File: config.mk
export PLATFORM = ihp-sg13g2
export DESIGN_NAME = flick_conditioner
export DESIGN_NICKNAME = d
export VERILOG_FILES = /design/src/rtl/flick_pkg.sv /design/src/rtl/sync_2ff.sv /design/src/rtl/flick_conditioner.sv
export SDC_FILE = /design/constraint.sdc
export NUM_CORES = 1
export LEC_CHECK = 0
export BUFFER_PORTS_ARGS = -buffer_cell sg13g2_buf_2
export CORE_MARGIN = 20
export CORE_UTILIZATION = 25
export CTS_CLUSTER_DIAMETER = 30
export DETAILED_ROUTE_END_ITERATION = 7
export GPL_ROUTABILITY_DRIVEN = 0
export SLEW_MARGIN = 20
export SYNTH_ARGS = -nofsm -noshare
export SYNTH_HDL_FRONTEND = slang
export SYNTH_SLANG_ARGS = --single-unit
File: constraint.sdc
create_clock -name clk -period 1.4 [get_ports clk]
set_input_delay 0.21 -clock clk [delete_from_list [all_inputs] [get_ports clk]]
set_output_delay 0.21 -clock clk [all_outputs]
set_load 0.01 [all_outputs]
File: src/rtl/flick_pkg.sv
`default_nettype none
// ============================================================================
// Module   : flick_pkg
// Purpose  : Shared state encoding and default timing constants for the
//            button conditioner.
// Revision : 1.0 - initial release
// ============================================================================
package flick_pkg;

    typedef enum logic [1:0] {
        IDLE         = 2'd0,
        PRESS_WAIT   = 2'd1,
        PRESSED      = 2'd2,
        RELEASE_WAIT = 2'd3
    } state_t;

    localparam int DEF_DEBOUNCE_CYCLES = 4;
    localparam int DEF_LONG_CYCLES     = 64;
    localparam int DEF_CNT_W           = 8;

endpackage : flick_pkg
`default_nettype wire

File: src/rtl/sync_2ff.sv
`default_nettype none
// ============================================================================
// Module   : sync_2ff
// Purpose  : 1-bit two-flop synchronizer for asynchronous board inputs.
// Revision : 1.0 - initial release
// ============================================================================
module sync_2ff (
    input  logic clk,
    input  logic rst,
    input  logic i_d,
    output logic o_q
);

    logic r_meta;
    logic r_sync;

    always_ff @(posedge clk) begin
        if (rst) begin
            r_meta <= 1'b0;
            r_sync <= 1'b0;
        end else begin
            r_meta <= i_d;
            r_sync <= r_meta;
        end
    end

    assign o_q = r_sync;

endmodule : sync_2ff
`default_nettype wire

File: src/rtl/flick_conditioner.sv
`default_nettype none
// ============================================================================
// Module   : flick_conditioner
// Purpose  : Debounces a raw push-button into a one-cycle flick pulse, a
//            debounced level, a long-press pulse and a wrapping press count.
// Revision : 1.0 - initial release
// ============================================================================
module flick_conditioner
    import flick_pkg::*;
#(
    parameter int DEBOUNCE_CYCLES = DEF_DEBOUNCE_CYCLES,
    parameter int LONG_CYCLES     = DEF_LONG_CYCLES,
    parameter int CNT_W           = DEF_CNT_W
) (
    input  logic       clk,
    input  logic       reset,
    input  logic       btn_raw,
    output logic       flick,
    output logic       btn_level,
    output logic       long_press,
    output logic [7:0] press_cnt,
    output logic [1:0] current_state
);

    localparam logic [CNT_W-1:0] c_DEB_LAST  = CNT_W'(DEBOUNCE_CYCLES - 1);
    localparam logic [CNT_W-1:0] c_LONG      = CNT_W'(LONG_CYCLES);
    localparam logic [CNT_W-1:0] c_LONG_LAST = CNT_W'(LONG_CYCLES - 1);

    logic             w_btn_sync;
    state_t           r_state;
    logic [CNT_W-1:0] r_deb_cnt;
    logic [CNT_W-1:0] r_hold_cnt;
    logic             r_flick;
    logic             r_level;
    logic             r_long;
    logic [7:0]       r_press_cnt;

    sync_2ff u_sync (
        .clk (clk),
        .rst (reset),
        .i_d (btn_raw),
        .o_q (w_btn_sync)
    );

    always_ff @(posedge clk) begin
        if (reset) begin
            r_state     <= IDLE;
            r_deb_cnt   <= '0;
            r_hold_cnt  <= '0;
            r_flick     <= 1'b0;
            r_level     <= 1'b0;
            r_long      <= 1'b0;
            r_press_cnt <= 8'd0;
        end else begin
            r_flick <= 1'b0;
            r_long  <= 1'b0;

            // Hold timer spans release bounces so a brief dip does not restart it
            if ((r_state == PRESSED || r_state == RELEASE_WAIT) && (r_hold_cnt < c_LONG)) begin
                r_hold_cnt <= r_hold_cnt + 1'b1;
                r_long     <= (r_hold_cnt == c_LONG_LAST);
            end

            case (r_state)
                IDLE: begin
                    if (w_btn_sync) begin
                        r_state   <= PRESS_WAIT;
                        r_deb_cnt <= '0;
                    end
                end
                PRESS_WAIT: begin
                    if (!w_btn_sync) begin
                        r_state <= IDLE;
                    end else if (r_deb_cnt == c_DEB_LAST) begin
                        r_state     <= PRESSED;
                        r_flick     <= 1'b1;
                        r_level     <= 1'b1;
                        r_press_cnt <= r_press_cnt + 8'd1;
                        r_hold_cnt  <= '0;
                    end else begin
                        r_deb_cnt <= r_deb_cnt + 1'b1;
                    end
                end
                PRESSED: begin
                    if (!w_btn_sync) begin
                        r_state   <= RELEASE_WAIT;
                        r_deb_cnt <= '0;
                    end
                end
                RELEASE_WAIT: begin
                    if (w_btn_sync) begin
                        r_state <= PRESSED;
                    end else if (r_deb_cnt == c_DEB_LAST) begin
                        r_state <= IDLE;
                        r_level <= 1'b0;
                    end else begin
                        r_deb_cnt <= r_deb_cnt + 1'b1;
                    end
                end
                default: r_state <= IDLE;
            endcase
        end
    end

    assign flick         = r_flick;
    assign btn_level     = r_level;
    assign long_press    = r_long;
    assign press_cnt     = r_press_cnt;
    assign current_state = r_state;

endmodule : flick_conditioner
`default_nettype wire
==> run summary, run 1 <==
The worst hold-check path type is input pin to flop. The share of power burned in combinational logic was 2.3%; the clock transition at the registers of the reported paths was 0.04 ns. Dividing the final minimum period by the clock period gives 88.07%.

For the final routed database, the setup TNS stands at 0 ns. The iteration-0 DRC count of the detailed router was 57. The tools report the count of clock tree sinks as 31. Net switching is 13.79% of the power. Of the post-synthesis cell area, the dominant cell type holds 54.35%. In this run the vertical extent of the chip is 145.7 um.

Max-cap violations in this run came to 0. TritonCTS built the clock tree. Among all cell types in the netlist, the one instantiated most often is dfrbpq_1. Relative to the synthesized area, the layout overhead comes to 18.31%. The logs give 0 for the number of endpoints failing setup at the final stage and 87.21% for the relative slew slack.

VDD sags by at most 2897 uV. After synthesis the netlist holds a flip-flop and latch count of 31. Entering global routing, the biggest net connects 9 pins.

Prior to clock tree synthesis, the placed netlist has a worst setup slack of 0.1824 ns. For the pin with the worst max-slew slack, the measured transition is 0.3208 ns. The total number of placement rows is 27, and the cell depth of the worst flop-to-flop path is 4. Derived from the worst setup path, the maximum achievable clock frequency is 811.0 MHz. After detailed placement, the total cell area comes to 3170 um2.

The flow ran to the end, and the final reports show no timing, DRC or antenna violations. The count of buffers added on input and output ports is 15. Setup repair after global routing left no endpoint under its margin. Worst hold path endpoint: r_deb_cnt[2]$_SDFFE_PP0P_. The logs give 0 for the initial antenna violation count and 1.451 mW for the internal power summed over all cells. The clock reaches the later pin of the worst-skew pair after 0.22 ns. The die is 145.7 um wide.

The longest clock path from root to sink contains 2 buffers. In this run, post-CTS hold repair placed 0 buffers. Summing the sequential cell areas from Yosys gives 54.35% of the chip area. The count of nets left with antenna violations once routing finished came out at 0.

Summing all flip-flop and latch instances after layout gives 1519 um2. For this configuration, the core starts out at a cell density of 26.04%. In the post-route analysis, the smallest setup slack over all paths is 0.1670 ns. The max-fanout violation count is 0, and the register-to-register setup slack is 0.17 ns.

The clock network burns 26.0% of the power. TritonCTS created 9 clock buffers. For this run, the total global-route usage over all layers was measured as 2.962%.

Summing all multi-input logic gate instances after layout gives 1214 um2. For this run, the leading register cell type out of synthesis is dfrbpq_1. In this run the post-CTS setup repair buffer count came out at 0.

Power per unit of standard cell area: 509.4 nW/um2. The mapped netlist covers 2794 um2. The share of layout cells above drive strength 1 is 13.43%.

Of all cell types, the one taking the most synthesized area is dfrbpq_1. The worst setup path is captured at a flop. For this run the aggregate overflow at the end of global routing stands at 0. The cell count of the worst hold path was 2. After legalization and detailed placement, the total HPWL measured 3143 um. The global-route wire length before repair is 6840 um, and the portion of total power attributed to sequential cells is 71.7%. The startpoint identified for the worst register-to-register timing path is r_deb_cnt[4]$_SDFFE_PP0P_. The count of inserted tapcells is 0. The count of yosys warnings during synthesis is 1. The die covers 21,230 um2. After synthesis, the most frequently instantiated cells are dfrbpq_1 (31), nor2_1 (19), nand2_1 (11), a21oi_1 (9), nor2b_1 (8). A synthesized cell averages 17.68 um2. STA puts the critical path data arrival time at 1.33 ns. Counting distinct cell types in the post-synthesis netlist gives 28. The layout has 723 filler cells. The tools report the terminus of the critical flop-to-flop path as press_cnt[1]$_SDFFE_PP0P_. The deepest level of the CTS H-tree is 3. Along the worst path, the maximum fanout reaches 7.

16 I/O pins were placed. STA classifies the critical path startpoint as a flop. The run gives 0 as the remaining routing DRC violations.

For this design the total switching power over the nets is 0.2322 mW. Data on the critical path is required at its endpoint by 1.50 ns. The post-detailed-route wirelength per cell is 19.45 um. In this run, post-CTS repair resized a total of 0 instances. Yosys attributes the largest share of cell area to dfrbpq_1 (54%), nor2_1 (4.9%), xnor2_1 (3.6%).

For the final max-slew violation count, the log shows 0. In this run the worst setup path begins at r_deb_cnt[4]$_SDFFE_PP0P_. For this design the static power due to leakage is 471.4 nW.

The routed design has 4201 um of wire. For the finished layout, the period the worst path requires is 1.233 ns. The count of nets after finishing is 220, and the summed area of non-filler cells in the final layout is 3306 um2. The run gives 1,173 as the via count of the first global-routing pass.

After floorplanning, the core was sized to cover 10,730 um2. The tools report the cell at the root of the clock tree as buf_4. The repair_antennas step left the layout with diodes totalling 0. In the synthesized netlist, the number of instances is 158. Between clock sinks in the finished design, the worst skew comes to 0.002820 ns. In this run the most critical hold path is launched from reset. The number of hold-slack violations in the final timing report is 0. The critical path class was flop to flop. In the routed layout, each cell is associated on average with a via count of 5.218. The total via count after detailed routing is 1,127, and the number of iterations in the first detailed-routing pass is 4.
==> cells in the final DEF, fill, tap and decap left out <==
cell | Yosys | routed
and3_1 | 3 | 3
nand3b_1 | 1 | 1
nor2_1 | 19 | 19
nor3_1 | 6 | 6
buf_4 | 0 | 9
inv_1 | 6 | 7
nand2_2 | 2 | 2
buf_1 | 3 | 6
dfrbpq_1 | 31 | 31
mux2_1 | 4 | 4
nand3_1 | 7 | 7
nor2b_2 | 1 | 1
xor2_1 | 7 | 7
a21o_1 | 2 | 2
o21ai_1 | 7 | 7
a22oi_1 | 1 | 1
nand2_1 | 11 | 11
and2_1 | 4 | 4
nor2b_1 | 8 | 8
tiehi | 1 | 31
buf_2 | 0 | 15
or3_1 | 3 | 3
nand2b_1 | 1 | 1
nand4_1 | 6 | 6
a21oi_1 | 9 | 9
xnor2_1 | 7 | 7
and4_1 | 2 | 2
nor4_1 | 3 | 3
nor4_2 | 2 | 2
or2_1 | 1 | 1
==> logic make-up after synthesis <==
| group | count (synthesis) | synth area share (%) |
|---|---|---|
| AOI/OAI and AO/OA | 19 | 6.492 |
| xor gates and xnor gates | 14 | 7.273 |
| buffers and inverters | 9 | 1.948 |
| and+or+nand+nor | 80 | 27.08 |
| other | 1 | 0.2597 |
| DFF | 31 | 54.35 |
| muxes | 4 | 2.597 |
==> registers in the layout, summed over array words and instances (netlist names) <==
signal	flops
press_cnt	8
r_deb_cnt	8
r_hold_cnt	8
current_state	2
btn_level	1
flick	1
long_press	1
u_sync.o_q	1
u_sync.r_meta	1
==> per-layer routing <==
layer	vias to the layer above	global-route usage, %	routed length (um)
Metal3	4	4.810	1935
Metal2	469	7.336	2237
Metal5	-	0	0
Metal1	654	-	-
Metal4	0	0	28
==> area by class of cell <==
cell class	count	area share, %
clock buffers	9	3.952
clock inverters	1	0.1647
inverters	6	0.9879
multi-input cells	117	36.72
flip-flops and latches	31	45.94
tie cells	31	6.806
repair buffers	21	5.434
==> worst max-delay path, stage by stage, from the launching register on <==
cell and delay, ns:
dfrbpq_1 0.22, nor4_2 0.28, nand3_1 0.33, or3_1 0.21, a21oi_1 0.07
==> worst max-delay path by stage <==
stage | endpoint | slack [ns]
after floorplan | press_cnt[7]$_SDFFE_PP0P_ | 0.28
after detailed placement | press_cnt[2]$_SDFFE_PP0P_ | 0.18
after CTS | press_cnt[2]$_SDFFE_PP0P_ | 0.17
final | press_cnt[1]$_SDFFE_PP0P_ | 0.17
after global placement | press_cnt[7]$_SDFFE_PP0P_ | 0.22
after global routing | press_cnt[1]$_SDFFE_PP0P_ | 0.07
==> through the flow <==
step	power [mW]	utilization [%]	hold WS, ns	instances
floorplan	1.245	-	0.2464	188
finish	1.684	30.81	0.1369	216
global route	1.739	30.81	0.1182	216
CTS	1.700	30.81	0.1295	216
detailed placement	1.258	29.55	0.2514	206
global placement	1.258	29.55	0.2494	206
==> power groups by stage <==
stage / Clock, mW / Sequential [mW] / Combinational, mW
global placement: 0 / 1.22 / 0.0368
detailed placement: 0 / 1.22 / 0.0375
finish: 0.438 / 1.21 / 0.0380
global route: 0.488 / 1.21 / 0.0439
CTS: 0.455 / 1.21 / 0.0377
floorplan: 0 / 1.22 / 0.0251
Power figures use the tool's default switching activity.
==> run 2: changes to the inputs <==
--- a/config.mk
+++ b/config.mk
@@ -5,11 +5,11 @@
 export SDC_FILE = /design/constraint.sdc
 export NUM_CORES = 1
 export LEC_CHECK = 0
-export BUFFER_PORTS_ARGS = -buffer_cell sg13g2_buf_2
 export CORE_MARGIN = 20
 export CORE_UTILIZATION = 25
 export CTS_CLUSTER_DIAMETER = 30
 export DETAILED_ROUTE_END_ITERATION = 7
+export DONT_BUFFER_PORTS = 1
 export GPL_ROUTABILITY_DRIVEN = 0
 export SLEW_MARGIN = 20
 export SYNTH_ARGS = -nofsm -noshare
==> run 2 against run 1 <==
  * Global-route usage hardly changed
  * Final cell count is 8.3% lower
  * Cell area is 4.8% lower
  * Critical path depth stayed put
  * Total power is 0.54% lower
  * Highest routed layer unchanged
  * Clock skew is 0.0033 ns higher
  * Utilization is 1.5 points lower
  * Clock power hardly changed
==> run summary, run 2 (synthesis results as in run 1) <==
The run finished with clean final reports. Clock-pin slew was measured on the worst setup and hold paths at 0.04 ns. For this block, the initial DRC count from the detailed router was 34. The global-route wire length before repair came out at 6732 um.

For the final max-slew violation count, the log shows 0. In this run the deepest clock path goes through 2 buffers. For hold timing, the worst endpoint is current_state[1]$_SDFFE_PP0P_.

The worst register-to-register path ends at press_cnt[2]$_SDFFE_PP0P_. Setup repair after global routing left no endpoint under its margin. Among all stages on the critical path, the largest delay is contributed by nand3_1.

Wire segments on Metal3 add up to 2010 um in the final route. The run gives 0 as the leftover overflow at the end of global routing. The tools report the standard cell core area as 10,730 um2. The cell count of the worst hold path works out to 1. Subtracting the final worst setup slack from the clock period gives 1.253 ns. On the final layout, the worst hold slack is 0.04175 ns. In this run the register-to-register setup slack is 0.15 ns. After floorplanning, the core was divided into 27 placement rows.

At the pin with the least slew margin, the transition time is 0.3152 ns. The number of input and output port buffers inserted was 0; the count of inserted tapcells was 0. The logs give 1.35 ns for the worst path arrival time and 0 for the count of antenna diodes in the layout. The initial antenna violation count was 0. The tools report the leakage power of the design as 479.6 nW. Walking the worst path, the cells encountered are nor4_2 > nand3_1 > or3_1 > a21oi_1. The run gives 1,139 as the via count of the first global-routing pass. The routed wire length is 4208 um, and the power per unit of standard cell area is 532.0 nW/um2. Final clock period utilization by the worst path: 89.53%.

The top fanout value on the critical path is 7, and the placement-stage worst setup slack is 0.1470 ns. Cells with a size suffix above 1 make up 7.071% of the layout. The maximum clock rate is 797.8 MHz. The clock insertion delay at the later pin of the skew report was 0.22 ns; the count of pins on the block boundary was 16. The initial utilization of the core area, before any placement, comes to 26.04%. Setup total negative slack on the finished layout was measured at 0 ns. The number of setup buffers added after CTS came out at 0. From synthesis to final layout, the design area changed by 12.66%. IR analysis of the VDD net gives a maximum drop of 2640 uV. The summed area of non-filler cells in the final layout is 3148 um2, and the number of hold-slack violations in the final timing report is 0. Clock tree synthesis found a total of 31 sinks.

Summing all placed instances gives a cell area of 3012 um2. The relative slew slack was 87.43%; the vertical die dimension was 145.7 um. Together, buffers and inverters on the worst path number 0. The die covers 21,230 um2. The worst register-to-register path has a depth of 4.

For the number of endpoints failing setup at the final stage, the log shows 0. In the layout the commonest cells are dfrbpq_1 (31), tiehi (31), nor2_1 (19). Buffers inserted during clock tree synthesis total 9. The worst setup path is launched from a flop. The max-fanout violation count was 0. CTS placed an instance of buf_4 at the clock tree root. The tightest min-delay check is of the input pin to flop type. At the end of the flow, the number of nets in the layout was 202. The via density per instance came out at 5.561.

The number of routed nets with antenna violations came out at 0. Global routing used 2.967% of the available tracks. The remaining routing DRC violations is 0. The deepest level of the CTS H-tree is 3, and the hold buffer count at CTS is 0. After detailed routing, the average wire length per cell comes to 21.25 um. Across the routed clock network, the largest skew measured is 0.006095 ns. The max capacitance violation total was 0; the number of iterations in the first detailed-routing pass was 4. The tools report the maximum number of pins on one net before global-route repair as 23. At the worst endpoint, the required time is 1.50 ns. For the HPWL after detailed placement, the log shows 3152 um. The count of instances resized after the clock tree is built is 0, and the total via count after detailed routing is 1,101.

The least setup slack across all paths after layout came out at 0.1466 ns. The startpoint identified for the worst hold timing path is reset. Summed over all nets, wire length on Metal4 after detailed routing comes to 43 um. The final cell utilization of the core was 29.34%. The worst register-to-register path begins at r_deb_cnt[4]$_SDFFE_PP0P_. The dominant delay contributor by cell family on the critical path was simple AND/OR/NAND/NOR gates.

Critical path class: flop to flop. STA classifies the critical path endpoint as a flop. The die extent in x came out at 145.7 um.

TritonCTS built the clock tree. Length of routed wiring on Metal2: 2154 um. The largest single stage delay on the critical path is 0.34 ns.
## run 2: stage by stage
| step | total power [mW] | instances |
|---|---|---|
| 6_report | 1.675 | 198 |
| 5_1_grt | 1.735 | 198 |
| 4_1_cts | 1.694 | 198 |
| 3_5_place_dp | 1.247 | 188 |
| 3_3_place_gp | 1.247 | 188 |
| 2_1_floorplan | 1.245 | 188 |
## run 2: power breakdown
part,total (mW),switching (mW),internal (mW)
logic,0.0262,0.0195,0.00669
registers,1.21,0.00512,1.20
clock network,0.440,0.203,0.236
## run 2: worst max-delay path by stage
stage	cells past startpoint	from	slack (ns)	end
floorplan	4	current_state[0]$_SDFFE_PP0P_	0.28	press_cnt[7]$_SDFFE_PP0P_
global placement	5	current_state[0]$_SDFFE_PP0P_	0.17	press_cnt[7]$_SDFFE_PP0P_
detailed placement	4	r_deb_cnt[4]$_SDFFE_PP0P_	0.15	r_hold_cnt[1]$_SDFF_PP0_
CTS	4	r_deb_cnt[4]$_SDFFE_PP0P_	0.13	r_hold_cnt[1]$_SDFF_PP0_
global route	4	r_deb_cnt[4]$_SDFFE_PP0P_	0.04	r_hold_cnt[0]$_SDFF_PP0_
finish	4	r_deb_cnt[4]$_SDFFE_PP0P_	0.15	press_cnt[2]$_SDFFE_PP0P_
## run 2: worst reg2reg max path, stage by stage (launching register included)
cell,delay (ns)
dfrbpq_1,0.22
nor4_2,0.29
nand3_1,0.34
or3_1,0.21
a21oi_1,0.07
## run 2: routing by layer
layer | up-vias | GRT usage, % | part of all wire (%)
Metal1 | 621 | - | -
Metal2 | 477 | 6.622 | 51
Metal3 | 3 | 5.369 | 48
Metal4 | 0 | 0 | 1.0
Metal5 | - | 0 | 0
## run 2: area by class of cell
cell class	instances	area [um2]
clock buffer	9	130.6
clock inverter	1	5.443
fill	726	7581
inverter	6	32.66
multi-input combinational	117	1214
sequential	31	1519
tie	31	225.0
timing repair buffer	3	21.77
==> run 3: changes to the inputs <==
--- a/config.mk
+++ b/config.mk
@@ -5,12 +5,14 @@
 export SDC_FILE = /design/constraint.sdc
 export NUM_CORES = 1
 export LEC_CHECK = 0
+export ABC_AREA = 1
 export CORE_MARGIN = 20
 export CORE_UTILIZATION = 25
 export CTS_CLUSTER_DIAMETER = 30
 export DETAILED_ROUTE_END_ITERATION = 7
 export DONT_BUFFER_PORTS = 1
 export GPL_ROUTABILITY_DRIVEN = 0
+export SKIP_CTS_REPAIR_TIMING = 1
 export SLEW_MARGIN = 20
 export SYNTH_ARGS = -nofsm -noshare
 export SYNTH_HDL_FRONTEND = slang
==> run 3 against run 2 <==
  * Count of clock-buffer cells in the layout unchanged
  * Clock skew decreased by 0.0043 ns
  * Via count decreased by 1.8%
  * Highest routed layer unchanged
  * Total power decreased by 0.66%
  * Critical endpoint is now r_deb_cnt[3]$_SDFFE_PP0P_
  * Wire length decreased by 9.6%
  * First-iteration DRC count increased by 2.9%
==> run summary, run 3 <==
Broken down by cell family, the worst path's largest delay share belongs to simple AND/OR/NAND/NOR gates. In this run the critical register-to-register path is captured at r_deb_cnt[3]$_SDFFE_PP0P_. Entering global routing, the biggest net connects 14 pins.

The critical path ends at r_deb_cnt[3]$_SDFFE_PP0P_. After routing the design area is 3017 um2. The largest total area in the synthesized netlist belongs to dfrbpq_1. The logs give 0 for the leftover overflow at the end of global routing and 0 for the final max-slew violation count.

The total global-route track usage is 2.839%. The most used flip-flop cell after synthesis is dfrbpq_1. Wires add up to 3804 um.

Ranked by total cell area, the synthesized netlist is headed by dfrbpq_1 (57%), nor2_1 (7.9%), nor3_1 (6.5%). The number of buffers added by the clock tree synthesis step is 9. TritonCTS built the clock tree. For this design the ratio of total power to cell area is 551.4 nW/um2. The starting density of the core is 26.33%. The initial antenna violation count is 0. The cell repeated most along the worst path is nor2_1.

The count of antenna diodes in the layout is 0. The tightest hold path in the finished design has a slack of 0.04015 ns. For this run, the detailed router's first-pass iteration total came to 4.

The routed design could run at a clock period as short as 1.193 ns. Max-cap violations in this run came to 0. The maximum count of clock buffers along a single path is 2, and the number of stages on the worst setup path is 7. After detailed routing, the number of vias per cell comes to 5.248. Measured against its own limit, the worst slew margin works out to 89.30%. The HPWL after detailed placement is 2954 um. The number of routed nets with antenna violations was 0; the count of pins on the block boundary was 16. After clock tree synthesis, the clock-pin slew on the worst setup and hold paths is 0.04 ns. Summing every instance area after synthesis gives 2671 um2. The tools report the count of yosys warnings during synthesis as 1. In this run the top signal layer used is Metal4. The library cell contributing the largest single delay on the critical path was dfrbpq_1. The final clock period utilization by the worst path is 85.22%.

Setup violations remaining at the end of the flow were counted as 0. For the final routed database, the setup TNS stands at 0 ns. Synthesis instantiated 23 different standard cells from the library. Including well taps, the total number of placed cells is 196. The logs give 167 for the cell count after synthesis and 206 for the post-layout instance count excluding filler cells.

The required time of the worst setup path is 1.50 ns, and the fraction of the yosys area taken by sequential cells is 56.86%. At the worst endpoint, the arrival time is 1.29 ns. Summing all placed instances gives a cell area of 2881 um2.

The transition time of the tightest slew-check pin is 0.2682 ns, and the worst ir drop on vdd is 2988 uV. Detailed routing placed a total of 1997 um of wire on Metal3. The clock arrives with 0.001755 ns of skew.

For flop-to-flop paths, the worst setup slack is 0.21 ns. The synthesized design contains 31 register bits. The die is 143.4 um wide. The final layout contains 210 nets. The analysis attributes to cell leakage a power of 449.4 nW.

In this run the worst path has a maximum fanout of 6. Across the placement rows, the number of tap cells is 0. Setup repair after global routing left no endpoint under its margin.

The library cells used most frequently in the layout, excluding fill and tap cells, are dfrbpq_1 (31), tiehi (31), nor2_1 (29). CTS built an H-tree with a depth of 3. The length of routed wiring on Metal2 is 1782 um.

Counting every sink on the clock net gives 31. For the area of the die, the log shows 20,550 um2. Summing over every cut layer, the via total after detailed routing is 1,081.

The tools report the detailed-routed wire length on Metal4 as 24 um. The number of input and output port buffers inserted works out to 0. The number of buffer and inverter instances along the worst setup path works out to 1. The most numerous cell in the Yosys netlist is dfrbpq_1. STA classifies the critical path endpoint as a flop. The worst hold-check path type was input pin to flop. Static timing analysis puts the maximum clock frequency at 838.1 MHz. Mean area per synthesized cell: 15.99 um2.

Critical path class: flop to flop. The critical path starts at current_state[1]$_SDFFE_PP0P_. The iteration-0 DRC count of the detailed router was 35; the total number of placement rows was 26. STA classifies the critical path startpoint as a flop. The flow ran to the end, and the final reports show no timing, DRC or antenna violations. The vertical die dimension is 143.4 um.

The tools report the remaining routing DRC violations as 0. The area share of the largest cell type after synthesis is 56.86%, and the standard cell core area is 10,140 um2. The tools report the number of hold-slack violations in the final timing report as 0. The tools report the cell at the root of the clock tree as buf_4. Delay of the slowest cell on the worst path: 0.27 ns.

The fill cell instance count of the final layout is 692. The clock reaches the later pin of the worst-skew pair after 0.22 ns. The via count of the first global-routing pass was 1,067.

The max-fanout violation count was 0; the cell depth of the worst flop-to-flop path was 7. By count the netlist is led by dfrbpq_1 (31), nor2_1 (29), nor3_1 (19), inv_1 (18), nand2_1 (15). The startpoint identified for the worst register-to-register timing path is current_state[1]$_SDFFE_PP0P_. Share of layout cells above drive strength 1: 11.17%.

The first global-routing pass estimated 6026 um of wire. The post-detailed-route wirelength per cell was 18.47 um. Synthesis-to-finish area growth: 12.98%. The critical path goes through inv_1 > nor2_1 > nor2_1 > nand2b_1 > nor2_1 > a21oi_1 > nor2b_1.
run 3: changes by cell type in the layout (fill, tap and decap cells not counted), sizes merged, moves of 4 or more:
cell   before  now
nor3        6   22
xor2        7    0
a21oi       9   13
inv         7   21
nand2      13   21
nor2       19   30
and2        4    0
nor4        5    0
nand4       6    1
xnor2       7    2
mux2        4    0
run 3: layout make-up:
cell class	count	area (um2)	share of cell area [%]
multi-input combinational	114	1022	33.85
clock buffer	9	130.6	4.330
clock inverter	1	5.443	0.1804
inverter	20	116.1	3.848
sequential	31	1519	50.33
tie	31	225.0	7.456
run 3: per-layer routing:
| metal | GRT usage [%] | up-vias |
|---|---|---|
| Metal1 | - | 614 |
| Metal2 | 6.023 | 459 |
| Metal3 | 5.372 | 8 |
| Metal4 | 0 | 0 |
| Metal5 | 0 | - |
run 3: worst register-to-register path, stage by stage, from the launching register on:
cell and delay [ns]:
dfrbpq_1 0.27, inv_1 0.09, nor2_1 0.10, nor2_1 0.09, nand2b_1 0.18, nor2_1 0.17, a21oi_1 0.10, nor2b_1 0.07
run 3: stage by stage:
stage          utilization, %  worst slack, ns  power, mW
2_1_floorplan               -           0.3865      1.238
3_3_place_gp            28.41           0.1984      1.240
3_5_place_dp            28.41           0.2066      1.240
4_1_cts                 29.75           0.1964      1.678
5_1_grt                 29.75          0.06401      1.722
6_report                29.75           0.2069      1.664
run 3: power breakdown:
part / internal [mW] / total [mW] / switching (mW)
Combinational: 0.00605 / 0.0258 / 0.0198
Clock: 0.236 / 0.436 / 0.199
Sequential: 1.20 / 1.20 / 0.00130
run 3: worst min-delay path by stage:
stage | start | end | slack, ns | cells past startpoint
finish | reset | press_cnt[7]$_SDFFE_PP0P_ | 0.04 | 1
global route | reset | u_sync.o_q$_SDFF_PP0_ | 0.02 | 1
CTS | reset | press_cnt[7]$_SDFFE_PP0P_ | 0.03 | 1
detailed placement | u_sync.r_meta$_SDFF_PP0_ | u_sync.o_q$_SDFF_PP0_ | 0.25 | 1
global placement | u_sync.r_meta$_SDFF_PP0_ | u_sync.o_q$_SDFF_PP0_ | 0.25 | 1
floorplan | u_sync.r_meta$_SDFF_PP0_ | u_sync.o_q$_SDFF_PP0_ | 0.25 | 1
run 3: cells by family after synthesis:
group                     count (synthesis)  synth area share (%)
buffers and inverters                    21                 4.620
DFF                                      31                 56.86
AOI/OAI and AO/OA                        19                 6.658
and+or+nand+nor                          93                 30.50
other                                     1                0.2717
xor gates and xnor gates                  2                 1.087
